[src/rtl/branch_ctrl_fsm.sv]
// Branch control sub-FSM for the multicycle CPU. It sequences BEQ/BNE/BLE/BGT:
// it loads the operands, runs the condition evaluator, decides, optionally
// writes the PC, then hands control back to the main FSM.
// Latency: start->done is 5 cycles when the branch is taken, 4 when not taken.
// Backpressure: none. A start that arrives while busy is dropped without an
// illegal pulse.
//
// Ports:
//   clk, reset           clock; synchronous active-high reset
//   start, opcode        handoff from the main FSM (start is sampled in IDLE only)
//   cond_true            evaluator result, sampled only in EVAL
//   a_load, b_load       operand register loads
//   alu_op               ALU operation select
//   uc_control, uc_op    condition evaluator enable and condition select
//   pc_write, pc_src     PC write enable and PC source select (1 = branch target)
//   busy, done, illegal  status flags; done and illegal are one-cycle pulses
module branch_ctrl_fsm #(
  parameter logic [5:0] OP_BEQ  = 6'h04,
  parameter logic [5:0] OP_BNE  = 6'h05,
  parameter logic [5:0] OP_BLE  = 6'h06,
  parameter logic [5:0] OP_BGT  = 6'h07,
  parameter logic [2:0] ALU_SUB = 3'b010,
  parameter logic [2:0] ALU_NOP = 3'b000
) (
  input  logic       clk,
  input  logic       reset,
  input  logic       start,
  input  logic [5:0] opcode,
  input  logic       cond_true,
  output logic       a_load,
  output logic       b_load,
  output logic [2:0] alu_op,
  output logic       uc_control,
  output logic [1:0] uc_op,
  output logic       pc_write,
  output logic       pc_src,
  output logic       busy,
  output logic       done,
  output logic       illegal
);

  typedef enum logic [2:0] {
    S_IDLE   = 3'd0,
    S_LOAD   = 3'd1,
    S_EVAL   = 3'd2,
    S_DECIDE = 3'd3,
    S_WRITE  = 3'd4,
    S_FINISH = 3'd5
  } state_t;

  state_t     state;
  logic [1:0] op_reg;
  logic       taken_reg;

  // Decode the incoming opcode into a branch flag and an evaluator condition select.
  logic       is_branch;
  logic [1:0] op_sel;

  always_comb begin
    is_branch = 1'b1;
    op_sel    = 2'b00;
    case (opcode)
      OP_BEQ:  op_sel = 2'b00;
      OP_BNE:  op_sel = 2'b01;
      OP_BLE:  op_sel = 2'b10;
      OP_BGT:  op_sel = 2'b11;
      default: is_branch = 1'b0;
    endcase
  end

  // The outputs are registered. Each one is loaded with the Moore value of the
  // state being entered, so it is a pure function of state/op_reg and never
  // depends combinationally on cond_true.
  always_ff @(posedge clk) begin
    if (reset) begin
      state      <= S_IDLE;
      op_reg     <= 2'b00;
      taken_reg  <= 1'b0;
      a_load     <= 1'b0;
      b_load     <= 1'b0;
      alu_op     <= ALU_NOP;
      uc_control <= 1'b0;
      uc_op      <= 2'b00;
      pc_write   <= 1'b0;
      pc_src     <= 1'b0;
      busy       <= 1'b0;
      done       <= 1'b0;
      illegal    <= 1'b0;
    end else begin
      // Defaults describe a generic busy state; each arm overrides them as needed.
      a_load     <= 1'b0;
      b_load     <= 1'b0;
      alu_op     <= ALU_NOP;
      uc_control <= 1'b0;
      uc_op      <= op_reg;
      pc_write   <= 1'b0;
      pc_src     <= 1'b0;
      busy       <= 1'b1;
      done       <= 1'b0;
      illegal    <= 1'b0;

      case (state)
        S_IDLE: begin
          if (start && is_branch) begin
            op_reg <= op_sel;
            uc_op  <= op_sel;
            a_load <= 1'b1;
            b_load <= 1'b1;
            state  <= S_LOAD;
          end else begin
            busy    <= 1'b0;
            uc_op   <= 2'b00;
            illegal <= start;
          end
        end

        S_LOAD: begin
          alu_op     <= ALU_SUB;
          uc_control <= 1'b1;
          state      <= S_EVAL;
        end

        S_EVAL: begin
          // Only this state captures the evaluator result.
          taken_reg <= cond_true;
          alu_op    <= ALU_SUB;
          state     <= S_DECIDE;
        end

        S_DECIDE: begin
          if (taken_reg) begin
            pc_write <= 1'b1;
            pc_src   <= 1'b1;
            state    <= S_WRITE;
          end else begin
            done  <= 1'b1;
            state <= S_FINISH;
          end
        end

        S_WRITE: begin
          done  <= 1'b1;
          state <= S_FINISH;
        end

        S_FINISH: begin
          busy  <= 1'b0;
          uc_op <= 2'b00;
          state <= S_IDLE;
        end

        default: begin
          // Unused encodings fall back to an idle-looking state.
          busy  <= 1'b0;
          uc_op <= 2'b00;
          state <= S_IDLE;
        end
      endcase
    end
  end

endmodule

[config.mk]
export PLATFORM = asap7
export DESIGN_NAME = branch_ctrl_fsm
export DESIGN_NICKNAME = d
export VERILOG_FILES = /design/src/rtl/branch_ctrl_fsm.sv
export SDC_FILE = /design/constraint.sdc
export NUM_CORES = 1
export LEC_CHECK = 0
export BUFFER_PORTS_ARGS = -buffer_cell BUFx2_ASAP7_75t_R
export CAP_MARGIN = 20
export CORE_MARGIN = 1
export CORE_UTILIZATION = 47
export CORNER = TC
export CTS_CLUSTER_DIAMETER = 40
export DETAILED_ROUTE_END_ITERATION = 12
export PLACE_DENSITY = 0.85
export SYNTH_ARGS = -nofsm -noshare
export SYNTH_HDL_FRONTEND = slang
export SYNTH_SLANG_ARGS = --single-unit
[constraint.sdc]
# times in ps, capacitances in fF
create_clock -name clk -period 235 [get_ports clk]
set_input_delay 47 -clock clk [delete_from_list [all_inputs] [get_ports clk]]
set_output_delay 47 -clock clk [all_outputs]
set_load 2 [all_outputs]
[asap7_excerpts/config.mk]
# Some lines of asap7/config.mk
# The design's config.mk overrides what is set with ?=.
export DONT_USE_CELLS          = *x1p*_ASAP7* *xp*_ASAP7*
export DONT_USE_CELLS          += SDF* ICG*
export PLACE_DENSITY ?= 0.60
export MIN_ROUTING_LAYER       ?= M2
export MIN_CLK_ROUTING_LAYER   ?= M4
export MAX_ROUTING_LAYER       ?= M7
[asap7_excerpts/tech.lef]
# Some lines of asap7/lef/asap7_tech_1x_201209.lef
LAYER M1
  TYPE ROUTING ;
  DIRECTION VERTICAL ;
  PITCH 0.036 ;
  WIDTH 0.018 ;
END M1
LAYER M2
  TYPE ROUTING ;
  DIRECTION HORIZONTAL ;
  WIDTH 0.018 ;
  PITCH 0.045 0.036 ;
END M2
LAYER M3
  TYPE ROUTING ;
  DIRECTION VERTICAL ;
  PITCH 0.036 ;
  WIDTH 0.018 ;
END M3
LAYER M4
  TYPE ROUTING ;
  DIRECTION HORIZONTAL ;
  PITCH 0.048 ;
  WIDTH 0.024 ;
END M4
LAYER M5
  TYPE ROUTING ;
  DIRECTION VERTICAL ;
  PITCH 0.048 ;
  WIDTH 0.024 ;
END M5
LAYER M6
  TYPE ROUTING ;
  DIRECTION HORIZONTAL ;
  PITCH 0.064 ;
  WIDTH 0.032 ;
END M6
LAYER M7
  TYPE ROUTING ;
  DIRECTION VERTICAL ;
  PITCH 0.064 ;
  WIDTH 0.032 ;
  TYPE ROUTING ;
  DIRECTION VERTICAL ;
END M7
# Some lines of asap7/lef/asap7sc7p5t_28_R_1x_220121a.lef
SITE asap7sc7p5t
  CLASS CORE ;
  SIZE 0.054 BY 0.270 ;
END asap7sc7p5t
[asap7_excerpts/setRC.tcl]
# Some lines of asap7/setRC.tcl
# Resistance in kohm and capacitance in fF, per um of wire. Final timing uses extracted values instead.
set_layer_rc -layer M2 -resistance 4.62311E-02 -capacitance 1.84542E-01
set_layer_rc -layer M3 -resistance 3.63251E-02 -capacitance 1.53955E-01
set_layer_rc -layer M4 -resistance 2.03083E-02 -capacitance 1.89434E-01
set_layer_rc -layer M5 -resistance 1.93005E-02 -capacitance 1.71593E-01
set_layer_rc -layer M6 -resistance 1.18619E-02 -capacitance 1.76146E-01
set_layer_rc -layer M7 -resistance 1.25311E-02 -capacitance 1.47030E-01
set_wire_rc -signal -resistance 3.23151E-02 -capacitance 1.73323E-01
set_wire_rc -clock -resistance 5.13971E-02 -capacitance 1.44549E-01
[asap7_excerpts/cells.lib]
/* Parts of the Liberty data used for synthesis and timing (excerpt, values as in the source). It
   holds, for a selection of cell families, the type with the most instances after synthesis of run
   1. Some cells of the worst setup path after layout of run 1 are included. Delay tables are given
   for some arcs of that path. All files have the units and conditions of the first. Other cells,
   attributes and tables are omitted. */
/* asap7/lib/NLDM/asap7sc7p5t_INVBUF_RVT_TT_nldm_220122.lib.gz */
library (asap7sc7p5t_INVBUF_RVT_TT_nldm_211120) {
  delay_model : table_lookup;
  capacitive_load_unit (1,ff);
  leakage_power_unit : "1pW";
  time_unit : "1ps";
  voltage_unit : "1V";
  nom_temperature : 25;
  nom_voltage : 0.7;
  operating_conditions (PVT_0P7V_25C) {
    process : 1;
    temperature : 25;
    voltage : 0.7;
  }
  cell (INVx1_ASAP7_75t_R) {
    area : 0.04374;
    leakage_power () {
      value : 51.1588;
    }
    pin (Y) {
      direction : output;
      function : "!A";
    }
    pin (A) {
      direction : input;
      capacitance : 0.619928;
    }
  }
}
/* asap7/lib/NLDM/asap7sc7p5t_OA_RVT_TT_nldm_211120.lib.gz */
library (asap7sc7p5t_OA_RVT_TT_nldm_211120) {
  lu_table_template (delay_template_7x7_x1) {
    variable_1 : input_net_transition;
    variable_2 : total_output_net_capacitance;
  }
  cell (OA21x2_ASAP7_75t_R) {
    area : 0.10206;
    leakage_power () {
      value : 177.822;
    }
    pin (Y) {
      direction : output;
      function : "(A1 * B) + (A2 * B)";
      timing () {
        related_pin : "A1";
        timing_sense : positive_unate;
        timing_type : combinational;
        cell_rise (delay_template_7x7_x1) {
          index_1 ("5, 10, 20, 40, 80, 160, 320");
          index_2 ("1.44, 2.88, 5.76, 11.52, 23.04, 46.08, 92.16");
          values ( \
            "21.0349, 24.7127, 31.0961, 42.888, 65.8592, 111.526, 202.702", \
            "22.5516, 26.2269, 32.6024, 44.4034, 67.3865, 113.053, 204.213", \
            "25.8528, 29.4723, 35.859, 47.6353, 70.6087, 116.278, 207.46", \
            "31.4207, 35.1185, 41.488, 53.3278, 76.3307, 122.024, 213.208", \
            "39.0918, 42.889, 49.3248, 61.2205, 84.3366, 130.022, 221.215", \
            "49.5126, 53.5061, 60.0619, 71.9549, 95.0135, 140.977, 232.102", \
            "62.9081, 67.4055, 74.4146, 86.3333, 109.276, 155.125, 246.276" \
          );
        }
      }
    }
    pin (A1) {
      direction : input;
      capacitance : 0.554684;
    }
    pin (A2) {
      direction : input;
      capacitance : 0.584891;
    }
    pin (B) {
      direction : input;
      capacitance : 0.572654;
    }
  }
}
/* asap7/lib/NLDM/asap7sc7p5t_SEQ_RVT_TT_nldm_220123.lib */
library (asap7sc7p5t_SEQ_RVT_TT_nldm_220123) {
  lu_table_template (delay_template_7x7) {
    variable_1 : input_net_transition;
    variable_2 : total_output_net_capacitance;
  }
  cell (DFFHQNx1_ASAP7_75t_R) {
    area : 0.2916;
    leakage_power () {
      value : 229.737;
    }
    pin (QN) {
      direction : output;
      function : "IQN";
      timing () {
        related_pin : "CLK";
        timing_sense : non_unate;
        timing_type : rising_edge;
        cell_rise (delay_template_7x7) {
          index_1 ("5, 10, 20, 40, 80, 160, 320");
          index_2 ("0.72, 1.44, 2.88, 5.76, 11.52, 23.04, 46.08");
          values ( \
            "46.8856, 51.7585, 59.6949, 73.0025, 96.6372, 142.289, 233.065", \
            "48.6113, 53.4897, 61.4278, 74.7336, 98.3684, 144.016, 234.801", \
            "51.8696, 56.7494, 64.6866, 77.9935, 101.628, 147.28, 238.056", \
            "57.2704, 62.1524, 70.0953, 83.3979, 107.046, 152.682, 243.462", \
            "64.7174, 69.5804, 77.5282, 90.8352, 114.478, 160.117, 250.894", \
            "74.8327, 79.7006, 87.6505, 100.964, 124.6, 170.263, 261.046", \
            "88.0252, 92.9301, 100.866, 114.184, 137.832, 183.475, 274.383" \
          );
        }
      }
    }
    pin (CLK) {
      direction : input;
      capacitance : 0.474736;
    }
    pin (D) {
      direction : input;
      capacitance : 0.558822;
    }
    ff (IQN,IQNN) {
      clocked_on : "CLK";
      next_state : "!D";
    }
  }
}
/* asap7/lib/NLDM/asap7sc7p5t_SIMPLE_RVT_TT_nldm_211120.lib.gz */
library (asap7sc7p5t_SIMPLE_RVT_TT_nldm_211120) {
  lu_table_template (delay_template_7x7_x1) {
    variable_1 : input_net_transition;
    variable_2 : total_output_net_capacitance;
  }
  cell (AND2x4_ASAP7_75t_R) {
    area : 0.1458;
    pin (Y) {
      direction : output;
      function : "(A * B)";
      timing () {
        related_pin : "A";
        timing_sense : positive_unate;
        timing_type : combinational;
        cell_rise (delay_template_7x7_x1) {
          index_1 ("5, 10, 20, 40, 80, 160, 320");
          index_2 ("2.88, 5.76, 11.52, 23.04, 46.08, 92.16, 184.32");
          values ( \
            "19.0612, 22.6542, 28.9304, 40.6716, 63.6538, 109.417, 200.8", \
            "20.2724, 23.8726, 30.1487, 41.8927, 64.878, 110.643, 202.022", \
            "22.5396, 26.1256, 32.4097, 44.1391, 67.1405, 112.907, 204.301", \
            "26.273, 29.9718, 36.3177, 48.1194, 71.1089, 116.886, 208.277", \
            "31.665, 35.4162, 41.8738, 53.7463, 76.8391, 122.658, 214.038", \
            "38.6182, 42.5711, 49.1244, 61.0611, 84.1754, 130.051, 221.479", \
            "46.8145, 51.3175, 58.1723, 70.2715, 93.3715, 139.166, 231.21" \
          );
        }
      }
    }
    pin (A) {
      direction : input;
      capacitance : 1.02282;
    }
    pin (B) {
      direction : input;
      capacitance : 0.986417;
    }
  }
}
### Word level (Yosys, flattened, before mapping)

Cells that the tools add are included.

| storage, ports and cells | value |
|---|---|
| output and inout bits | 13 |
| input port bits | 10 |
| bits in registers | 17 |
| logic and storage cells | 45 |

| cells by class | value |
|---|---|
| multiplexer cells | 14 |
| eq/ne operators | 9 |
| reductions and logical operators | 9 |
| bitwise gates (word level) | 2 |

Operators with widths:

| kind | count |
|---|---|
| $eq 6x3->1 const B | 4 |
| $pmux 3 s5 | 1 |
| $reduce_or 4->1 | 2 |
| $eq 3x2->1 const B | 2 |
| $mux 1 | 6 |
| $pmux 2 s3 | 1 |
| $reduce_or 2->1 | 3 |
| $mux 2 | 2 |
| $pmux 1 s2 | 2 |
| $pmux 2 s2 | 1 |
| $eq 3x1->1 const B | 1 |
| $eq 3x3->1 const B | 1 |
| $logic_not 3->1 | 1 |
| $mux 3 | 1 |
| $reduce_or 3->1 | 1 |
| $ne 2x2->1 const B | 1 |
| $not 1->1 | 2 |
| $reduce_and 2->1 | 1 |
| $logic_and 1x1->1 | 1 |

### Depth between registers and ports, before layout

Gate-level depths: netlist of run 1.

| logic depth | value |
|---|---|
| word-level depth | 6 |
| depth in mapped cells | 5 |
| gate-level depth less buffers | 4 |

### Least setup slack after synthesis of run 1

OpenSTA, ideal clock, no wires.

| timing | value |
|---|---|
| kind | register to register |
| start | reg state[0] |
| end | reg uc_op[0] |
| cell stages (with the launch flop) | 5 |
| data required time | 217.1 ps |
| arrival | 164.4 ps |
| buffers on the path | 0 |
| slack | 52.6 ps |
| period minus slack after synthesis | 182.4 ps |
| library setup time | 17.9 ps |
| path through | DFFHQNx1 > AND2x4 > XNOR2x2 > NOR2x1 > OA21x2 |

| on the way | value |
|---|---|
| longest elaborated chain between the ends | 3 |
| elaborated cells on any way between the ends | 7 |
| classes of those cells | eq/ne: 4; mux: 1; reduce/logical: 2 |

Ends and longest elaborated chain:

| item | RTL line | text |
|---|---|---|
| start, declared | 51 | `state_t state;` |
| start signal, assigned | 76 | `state <= S_IDLE;` |
| start signal, assigned | 109 | `state <= S_LOAD;` |
| start signal, assigned | 120 | `state <= S_EVAL;` |
| $eq 3x2->1, or another cell as far along | 102 | `case (state)` |
| $reduce_or 4->1 (no source line) | - |  |
| $pmux 2 s2 * | 102 |  |
| end signal, assigned | 95 | `uc_op <= op_reg;` |
| end signal, assigned | 106 | `uc_op <= op_sel;` |
| end, declared | 34 | `output logic [1:0] uc_op,` |

Mark *: on every way between the ends. The rest lies on a longest branch, timed or not.
A chain may end at the register's enable or synchronous reset.

### Final worst setup path of run 1

| timing | value |
|---|---|
| start | reg state[1] |
| end | reg uc_op[0] |

The elaborated chain is that of the path after synthesis.

### Use of the excerpt's cells after synthesis of run 1

Instances and area:

| cell | count | area (um^2) |
|---|---|---|
| INVx1 | 17 | 0.744 |
| DFFHQNx1 | 15 | 4.374 |
| OA21x2 | 6 | 0.612 |
| AND2x4 | 1 | 0.146 |
| types not in the excerpt (17) | 39 | 3.907 |
| all cells | 78 | 9.783 |

### Cell delays on the worst setup path of the routed design of run 1

Extracted parasitics: loads include the wires, and delays are computed at the effective capacitance, not at the whole load.

| launch | value |
|---|---|
| kind | register to register |
| clock arrival at the launching flip-flop | 41.7 ps |

Arc by arc:

| cell | arc | edge in and out | input wire delay (ps) | slew at the input (ps) | fanout | load (fF) | cell delay (ps) |
|---|---|---|---|---|---|---|---|
| DFFHQNx1 | CLK to QN | rise to rise | 0.0 | 25.4 | 8 | 6.59 | 82.6 |
| AND2x4 | A to Y | rise to rise | 0.4 | 69.8 | 3 | 2.64 | 29.9 |
| XNOR2x2 | B to Y | rise to fall | 0.1 | 12.3 | 2 | 2.29 | 38.3 |
| NOR2x1 | B to Y | fall to rise | 0.2 | 16.1 | 1 | 0.80 | 11.6 |
| OA21x2 | A1 to Y | rise to rise | 0.1 | 14.9 | 1 | 0.61 | 22.1 |

| end of the path | value |
|---|---|
| arrival | 227.1 ps |
| data required time | 266.4 ps |
| slack | 39.3 ps |

==> impl_results.md, run 1 <==
- ANT nets after route: 0
- CP cell instances: AND2x4, XNOR2x2, NOR2x1, OA21x2
- M2 usage: 6.29%
- Final Util: 60.5%
- Register area share after synthesis: 44.7%
- Hold-fix buffers, CTS: 0
- Internal power: 102 uW
- YS warnings: 1
- Cells after Synth: 78
- Area contributors post-synth: DFFHQNx1 45%, INVx1 7.6%, OA21x2 6.3%, AND3x1 5.4%, BUFx2 3.7%
- WL/cell: 1.07 microns
- Final hold vios: 0
- CTS buffer count: 3
- Initial DRC Count: 5
- Net Sw Power: 31.2 uW
- Cell Area, Synth: 9.78 sq um
- Multi-input gate area: 3.89 sq um
- Worst slew pin tran: 76.7 ps
- Post-Route WL: 137 microns
- Relative slew margins: 76.0%
- Net Sw Frac: 23.4%
- Final net count: 107
- CP required: 266 ps
- Vias in the first global route: 624
- Post-route cell area: 11.9 sq um
- Largest net degree at the start of global routing: 13
- Clock tree from TritonCTS: built
- CP Max Fanout: 8
- Io pins: 23
- Via count: 628
- Main flop type after synthesis: DFFHQNx1
- Logic pwr share: 10.9%
- Synth top cells by count: 17 x INVx1, 15 x DFFHQNx1, 6 x AND3x1, 6 x OA21x2, 5 x BUFx2
- Worst-path clk slew: 25 ps
- # setup viols final: 0
- Root buf cell: BUFx2
- Global Route M4 Usage: 2.38%
- GRT Util Overall: 4.07%
- RSZ-0062 raised after global routing: false
- Arrival @ worst endpoint: 227 ps
- Max H-tree Level: 1
- DRC Markers: 0
- Sink Count: 15
- Post-synth top area share: 44.7%
- Ant diodes: 0
- DPL Wire Length: 114 microns
- # placed instances: 124
- Synth Area per Inst: 0.125 sq um
- Clock Path Buffers: 2
- Startpoint Class: flop
- Worst skew pair latency: 42 ps
- Post-CTS Setup Inserts: 0
- Die area: 43.1 sq um
- Via density: 4.91
- Tmin final: 196 ps
- Core box area: 19.6 sq um
- Distinct cells, synth: 21
- Die height: 6.56 microns
- Status: finished, final reports clean
- Sequential cell area: 4.37 sq um
- Max-slew violations: 0
- M3 usage: 8.52%
- Total iterations of the first detailed-routing run: 3
- Power density cells: 11300 nW/um^2
- VDD IR max: 3.91 mV
- Share of cells above drive strength 1: 40.6%
- Layout Cells excl Fill: 128
- # port buffers: 20
- FP Rows: 16
- Clock group share of total power: 30.0%
- Clk_skew: 3.18 ps
- Tcrit/Tclk final: 83.3%
- First-pass GRT wire length: 226 microns
- Max_cap viols: 0
- Reg power frac: 59.2%
- F_max: 5110 MHz
- Crit end category: flop
- Critical-path top delay cell: DFFHQNx1
- Final Wtd Congestion: 0.466
- Setup CP Type: flop to flop
- Max reg flops: 3
- Pleak: 11.0 nW
- Seq cells post-synth: 15
- Layout fillers: 109
- Area delta synth->final: 21.2%
- Busiest grt layer: M3
- Cell accounting for the most synthesized area: DFFHQNx1
- Setup TNS: 0 ps
- Placed Area: 11.6 sq um
- Initial Util: 49.9%
- Most frequent cell after synthesis: INVx1
- Overflow after GRT: 0
- Largest stage delay on the critical path: 83 ps
- PostCTS Resize Cnt: 0
- Die X: 6.56 microns
- Hold Path Class: primary input to flop
- Post-synth ARST share: 0%
per-stage QoR:
step	total power, mW	setup slack (ps)	hold slack [ps]
2_1_floorplan	0.0931	52.6	41.7
3_3_place_gp	0.0967	39.6	64.4
3_5_place_dp	0.0969	36.9	65.1
4_1_cts	0.134	38.3	15.8
5_1_grt	0.137	34.4	15.1
6_report	0.134	39.3	15.9
critical path: cells and delay by family, from the launching register on:
kind	cells	cell delay (ps)
XOR/XNOR	1	38
AND/OR/NAND/NOR	2	42
AO/OA/AOI/OAI	1	22
flip-flops	1	83
cell families (layout without fill, tap and decap cells):
| logic type | Yosys count | count (layout) | synth area share [%] |
|---|---|---|---|
| AO/OA/AOI/OAI | 12 | 12 | 13.1 |
| XOR/XNOR | 2 | 2 | 3.28 |
| buffers and inverters | 25 | 42 | 15.1 |
| flip-flops | 15 | 15 | 44.7 |
| other | 1 | 2 | 0.447 |
| AND/OR/NAND/NOR | 23 | 23 | 23.4 |
power groups by stage:
stage	logic (mW)	registers [mW]	clock network (mW)
2_1_floorplan	0.0112	0.0819	0
3_3_place_gp	0.0144	0.0823	0
4_1_cts	0.0146	0.0791	0.0400
6_report	0.0145	0.0791	0.0401
5_1_grt	0.0152	0.0792	0.0424
3_5_place_dp	0.0146	0.0824	0
routing by layer:
layer | routed length (microns) | part of all wire, %
M5 | 10 | 7.3
M3 | 64 | 47
M2 | 43 | 31
M6 | 0 | 0
M7 | 0 | 0
M4 | 19 | 14
cell type report:
type / count / area share (%)
inverter: 18 / 6.89
clock buffer: 4 / 2.46
sequential: 15 / 36.9
multi-input combinational: 37 / 32.8
tap: 32 / 7.87
tie: 2 / 0.738
timing repair buffer: 20 / 12.3
final timing paths:
check	start	endpoint	slack (ps)	cells past startpoint
max	state[1]$_SDFFE_PP0P_	uc_op[0]$_SDFF_PP0_	39	4
min	reset	state[2]$_SDFFE_PP0P_	16	2
max reg2reg	state[1]$_SDFFE_PP0P_	uc_op[0]$_SDFF_PP0_	39	4
min reg2reg	taken_reg$_SDFFE_PP0P_	pc_src$_SDFF_PP0_	70	2
cells in the final DEF, fill, tap and decap left out:
cell type	n
OR5x2	1
AND2x4	1
AND4x2	1
AO21x1	1
AND3x1	6
AND3x4	1
OA21x2	6
INVx1	17
OA211x2	2
AOI21x1	3
AND4x1	2
XOR2x2	1
XNOR2x2	1
NAND2x1	3
INVx3	1
BUFx2	24
DFFHQNx1	15
NOR2x1	4
TIELOx1	2
OR3x1	4
(Power assumes the default switching activity.)
==> run 2, diff against run 1 <==
==> constraint.sdc (replaced) <==
# times in ps, capacitances in fF
create_clock -name clk -period 190 [get_ports clk]
set_input_delay 38 -clock clk [delete_from_list [all_inputs] [get_ports clk]]
set_output_delay 38 -clock clk [all_outputs]
set_load 2 [all_outputs]
==> impl_results.md, run 2 (synthesized netlist as in run 1, its figures left out) <==
- FP Rows: 16 (unchanged)
- PostCTS Resize Cnt: 0 (unchanged)
- Clock tree from TritonCTS: built (unchanged)
- Reg power frac: 58.5% (was 59.2%)
- Initial DRC Count: 7 (was 5)
- Hold depth: 2 (unchanged)
- Commonest cells after routing, fill and taps aside: 24 x BUFx2, 17 x INVx1, 15 x DFFHQNx1 (unchanged)
- Ant diodes: 0 (unchanged)
- Worst slew pin tran: 74.3 ps (was 76.7 ps)
- CP required: 221 ps (was 266 ps)
- Hold Path Class: primary input to flop (unchanged)
- Reg-to-Reg End: uc_op[0]$_SDFF_PP0_ (unchanged)
- Largest net degree at the start of global routing: 13 (unchanged)
- Hold-fix buffers, CTS: 0 (unchanged)
- Max-slew violations: 0 (unchanged)
- Clock Path Buffers: 2 (unchanged)
- Placed Area: 12.0 sq um (was 11.6 sq um)
- Crit path from: state[1]$_SDFFE_PP0P_ (unchanged)
- Reg-to-Reg Start: state[1]$_SDFFE_PP0P_ (unchanged)
- WL/cell: 0.977 microns (was 1.07 microns)
- Status: finished, final reports clean (unchanged)
- DRC Markers: 0 (unchanged)
- # port buffers: 20 (unchanged)
- DPL Wire Length: 112 microns (was 114 microns)
- Area delta synth->final: 25.9% (was 21.2%)
- Critical path destination: uc_op[0]$_SDFF_PP0_ (unchanged)
- Root buf cell: BUFx2 (unchanged)
- CTS buffer count: 3 (unchanged)
- CP Max Fanout: 8 (unchanged)
- Max reg flops: 3 (unchanged)
- Post-CTS Setup Inserts: 0 (unchanged)
- FF-to-FF setup slack: 6 ps (was 39 ps)
- Post-placement setup slack: 1.77 ps (was 36.9 ps)
- Pleak: 12.2 nW (was 11.0 nW)
- Die area: 43.1 sq um (unchanged)
- Clock group share of total power: 29.4% (was 30.0%)
- Final Total Pwr: 166 uW (was 134 uW)
- First-pass GRT wire length: 218 microns (was 226 microns)
- Initial Util: 49.9% (unchanged)
- Power density cells: 13500 nW/um^2 (was 11300 nW/um^2)
- Net Sw Frac: 23.0% (was 23.4%)
- Setup CP Type: flop to flop (unchanged)
- Relative slew margins: 76.8% (was 76.0%)
- Final net count: 111 (was 107)
- Die X: 6.56 microns (unchanged)
- Via count: 650 (was 628)
- Total iterations of the first detailed-routing run: 2 (was 3)
- Final Worst Setup Slack: 6.50 ps (was 39.3 ps)
- VDD IR max: 4.49 mV (was 3.91 mV)
- Post-route cell area: 12.3 sq um (was 11.9 sq um)
- Logic pwr share: 12.0% (was 10.9%)
- Arrival @ worst endpoint: 214 ps (was 227 ps)
- Layout fillers: 116 (was 109)
- Clk_skew: 3.01 ps (was 3.18 ps)
- Tmin final: 184 ps (was 196 ps)
- Post-Route WL: 129 microns (was 137 microns)
- Hold_ws: 6.18 ps (was 15.9 ps)
- GRT Util Overall: 4.02% (was 4.07%)
- Overflow after GRT: 0 (unchanged)
- Final hold vios: 0 (unchanged)
- Worst-path clk slew: 26 ps (was 25 ps)
- Via density: 4.92 (was 4.91)
- F_max: 5450 MHz (was 5110 MHz)
- Vias in the first global route: 631 (was 624)
- Setup TNS: 0 ps (unchanged)
- Sink Count: 15 (unchanged)
- Internal power: 128 uW (was 102 uW)
- Max_cap viols: 0 (unchanged)
- Startpoint Class: flop (unchanged)
- Final Wtd Congestion: 0.473 (was 0.466)
- Max H-tree Level: 1 (unchanged)
- Tcrit/Tclk final: 96.6% (was 83.3%)
- Die height: 6.56 microns (unchanged)
- ANT nets after route: 0 (unchanged)
- Net Sw Power: 38.2 uW (was 31.2 uW)
- Io pins: 23 (unchanged)
- Crit end category: flop (unchanged)
- FF-to-FF path depth: 5 (was 4)
- Share of cells above drive strength 1: 43.0% (was 40.6%)
- RSZ-0062 raised after global routing: false (unchanged)
- Worst skew pair latency: 42 ps (about the same)
- # setup viols final: 0 (unchanged)
- Core box area: 19.6 sq um (unchanged)
- Commonest non-fill, non-tap cell in the layout: BUFx2 (unchanged)
run 2: cell types whose count changed in the layout (fill, tap and decap cells not counted):
cell | before | now
BUFx3 | 0 | 2
BUFx6f | 0 | 2
run 2: layout make-up:
| class | instances | area [sq um] | share of cell area [%] |
|---|---|---|---|
| Clock buffer | 4 | 0.292 | 2.37 |
| Inverter | 18 | 0.816 | 6.63 |
| Multi-Input combinational cell | 37 | 3.89 | 31.6 |
| Sequential cell | 15 | 4.37 | 35.5 |
| Tap cell | 32 | 0.933 | 7.57 |
| Tie cell | 2 | 0.0875 | 0.710 |
| Timing Repair Buffer | 24 | 1.92 | 15.6 |
run 2: worst max-delay path, stage by stage (launching register included):
cell	delay (ps)
DFFHQNx1	57
BUFx6f	23
AND2x4	20
XNOR2x2	38
NOR2x1	12
OA21x2	22
run 2: worst min path at each step:
stage	startpoint	to
after CTS	reset	state[2]$_SDFFE_PP0P_
after global routing	reset	state[2]$_SDFFE_PP0P_
after global placement	reset	state[2]$_SDFFE_PP0P_
after floorplan	reset	state[2]$_SDFFE_PP0P_
after detailed placement	reset	state[2]$_SDFFE_PP0P_
final	reset	state[2]$_SDFFE_PP0P_
run 2: through the flow:
stage / util (%) / cells
2_1_floorplan: - / 79
3_3_place_gp: 61.4 / 128
3_5_place_dp: 61.4 / 128
4_1_cts: 62.9 / 132
5_1_grt: 62.9 / 132
6_report: 62.9 / 132
run 2: per-layer routing:
layer / routed length [microns] / vias up / global-route usage [%] / share of wire, %
M7: 0 / - / 0 / 0
M5: 12 / 0 / 3.35 / 9.3
M3: 58 / 42 / 7.92 / 45
M2: 37 / 312 / 6.30 / 29
M6: 0 / 0 / 0 / 0
M4: 20 / 13 / 2.38 / 16
M1: - / 283 / - / -
run 2: power groups by stage:
stage,registers (mW),logic [mW],clock network (mW)
finish,0.0972,0.0200,0.0489
global route,0.0973,0.0210,0.0526
CTS,0.0972,0.0201,0.0493
detailed placement,0.101,0.0201,0
global placement,0.101,0.0199,0
floorplan,0.101,0.0139,0
==> run 3, diff against run 2 <==
==> constraint.sdc (replaced) <==
# times in ps, capacitances in fF
create_clock -name clk -period 210 [get_ports clk]
set_input_delay 42 -clock clk [delete_from_list [all_inputs] [get_ports clk]]
set_output_delay 42 -clock clk [all_outputs]
set_load 2 [all_outputs]
==> impl_results.md, run 3 (synthesized netlist as in run 1, its figures left out) <==
- Share of cells above drive strength 1: 40.6% (was 43.0%)
- Via density: 4.88 (was 4.92)
- Overflow after GRT: 0 (unchanged)
- CP Max Fanout: 8 (unchanged)
- CP cell instances: AND2x4, XNOR2x2, NOR2x1, OA21x2 (was BUFx6f, AND2x4, XNOR2x2, NOR2x1, OA21x2)
- First-pass GRT wire length: 227 microns (was 218 microns)
- Setup TNS: 0 ps (unchanged)
- Final net count: 107 (was 111)
- Reg-to-Reg Start: state[1]$_SDFFE_PP0P_ (unchanged)
- Die X: 6.56 microns (unchanged)
- Die area: 43.1 sq um (unchanged)
- Core box area: 19.6 sq um (unchanged)
- Max reg flops: 3 (unchanged)
- Multi-input gate area: 3.89 sq um (unchanged)
- Final hold vios: 0 (unchanged)
- Post-CTS Setup Inserts: 0 (unchanged)
- CP Depth: 4 (was 5)
- Max_cap viols: 0 (unchanged)
- Crit path buffers/inverters: 0 (was 1)
- Die height: 6.56 microns (unchanged)
- PostCTS Resize Cnt: 0 (unchanged)
- Hold-fix buffers, CTS: 0 (unchanged)
- Total iterations of the first detailed-routing run: 2 (unchanged)
- Layout Cells excl Fill: 128 (was 132)
- Largest stage delay on the critical path: 82 ps (was 57 ps)
- Max H-tree Level: 1 (unchanged)
- RSZ-0062 raised after global routing: false (unchanged)
- Clock tree from TritonCTS: built (unchanged)
- Reg-to-Reg End: uc_op[0]$_SDFF_PP0_ (unchanged)
- Final Total Pwr: 150 uW (was 166 uW)
- Root buf cell: BUFx2 (unchanged)
- FF-to-FF path depth: 4 (was 5)
- Final Wtd Congestion: 0.458 (was 0.473)
- FP Rows: 16 (unchanged)
- Critical-path top delay cell: DFFHQNx1 (unchanged)
- Arrival @ worst endpoint: 227 ps (was 214 ps)
- DRC Markers: 0 (unchanged)
- Via count: 625 (was 650)
- Clock Path Buffers: 2 (unchanged)
- Worst-path clk slew: 26 ps (about the same)
- # setup viols final: 0 (unchanged)
- Setup CP Type: flop to flop (unchanged)
- Max-slew violations: 0 (unchanged)
- Ant diodes: 0 (unchanged)
- CP top delay family: flip-flops (unchanged)
- Worst slew pin tran: 76.6 ps (was 74.3 ps)
- Initial DRC Count: 1 (was 7)
- Sink Count: 15 (unchanged)
- Worst skew pair latency: 43 ps (was 42 ps)
- Hold wc startpoint: reset (unchanged)
- Hold Path Class: primary input to flop (unchanged)
- Tmin final: 196 ps (was 184 ps)
- Hold depth: 2 (unchanged)
- Power density cells: 12600 nW/um^2 (was 13500 nW/um^2)
- Sequential cell area: 4.37 sq um (unchanged)
- Vias in the first global route: 612 (was 631)
- WL/cell: 1.04 microns (was 0.977 microns)
- Layout fillers: 104 (was 116)
- Hold_ws: 11.4 ps (was 6.18 ps)
- Commonest non-fill, non-tap cell in the layout: BUFx2 (unchanged)
- # port buffers: 20 (unchanged)
- Post-placement setup slack: 14.9 ps (was 1.77 ps)
- Clk_skew: 3.11 ps (was 3.01 ps)
- Initial Util: 49.9% (unchanged)
- Status: finished, final reports clean (unchanged)
- Post-Route WL: 133 microns (was 129 microns)
- Relative slew margins: 76.1% (was 76.8%)
- CP required: 241 ps (was 221 ps)
- DPL Wire Length: 110 microns (was 112 microns)
- Startpoint Class: flop (unchanged)
- # placed instances: 124 (was 128)
- Commonest cells after routing, fill and taps aside: 24 x BUFx2, 17 x INVx1, 15 x DFFHQNx1 (unchanged)
- Worst Hold End: state[2]$_SDFFE_PP0P_ (unchanged)
- Pleak: 11.0 nW (was 12.2 nW)
- F_max: 5110 MHz (was 5450 MHz)
- Crit end category: flop (unchanged)
- Largest net degree at the start of global routing: 13 (unchanged)
- ANT nets after route: 0 (unchanged)
- VDD IR max: 3.62 mV (was 4.49 mV)
- Final Worst Setup Slack: 14.3 ps (was 6.50 ps)
- Io pins: 23 (unchanged)
- Area delta synth->final: 21.2% (was 25.9%)
- FF-to-FF setup slack: 14 ps (was 6 ps)
- Tcrit/Tclk final: 93.2% (was 96.6%)
- GRT Util Overall: 4.36% (was 4.02%)
- CTS buffer count: 3 (unchanged)
-- run 3: changes by cell type in the layout (fill, tap and decap cells not counted), sizes merged --
cell  before  now
BUF       28   24
-- run 3: worst max-delay path by stage --
stage / from / endpoint / slack [ps]
3_5_place_dp: state[1]$_SDFFE_PP0P_ / uc_op[0]$_SDFF_PP0_ / 15
2_1_floorplan: state[0]$_SDFFE_PP0P_ / uc_op[0]$_SDFF_PP0_ / 28
6_report: state[1]$_SDFFE_PP0P_ / uc_op[0]$_SDFF_PP0_ / 14
4_1_cts: state[1]$_SDFFE_PP0P_ / uc_op[0]$_SDFF_PP0_ / 15
5_1_grt: state[1]$_SDFFE_PP0P_ / uc_op[0]$_SDFF_PP0_ / 8
3_3_place_gp: state[1]$_SDFFE_PP0P_ / uc_op[0]$_SDFF_PP0_ / 16
-- run 3: area by class of cell --
class | instances | area share, %
inverter | 18 | 6.89
timing repair buffer | 20 | 12.3
multi-input combinational | 37 | 32.8
tap | 32 | 7.87
sequential | 15 | 36.9
clock buffer | 4 | 2.46
tie | 2 | 0.738
-- run 3: stage by stage --
| step | util, % | cell area (sq um) |
|---|---|---|
| global route | 60.5 | 11.9 |
| global placement | 59.0 | 11.6 |
| finish | 60.5 | 11.9 |
| floorplan | - | 9.83 |
| CTS | 60.5 | 11.9 |
| detailed placement | 59.0 | 11.6 |
-- run 3: power by group --
part | switching (mW) | internal [mW]
sequential | 0.00159 | 0.0869
combinational | 0.00796 | 0.00836
clock | 0.0255 | 0.0194
-- run 3: metal layers --
layer | up-vias | global-route usage, % | routed length [microns]
M6 | 0 | 0 | 0
M3 | 33 | 7.69 | 62
M1 | 275 | - | -
M2 | 303 | 6.64 | 41
M4 | 14 | 2.87 | 16
M7 | - | 0 | 0
M5 | 0 | 4.77 | 13
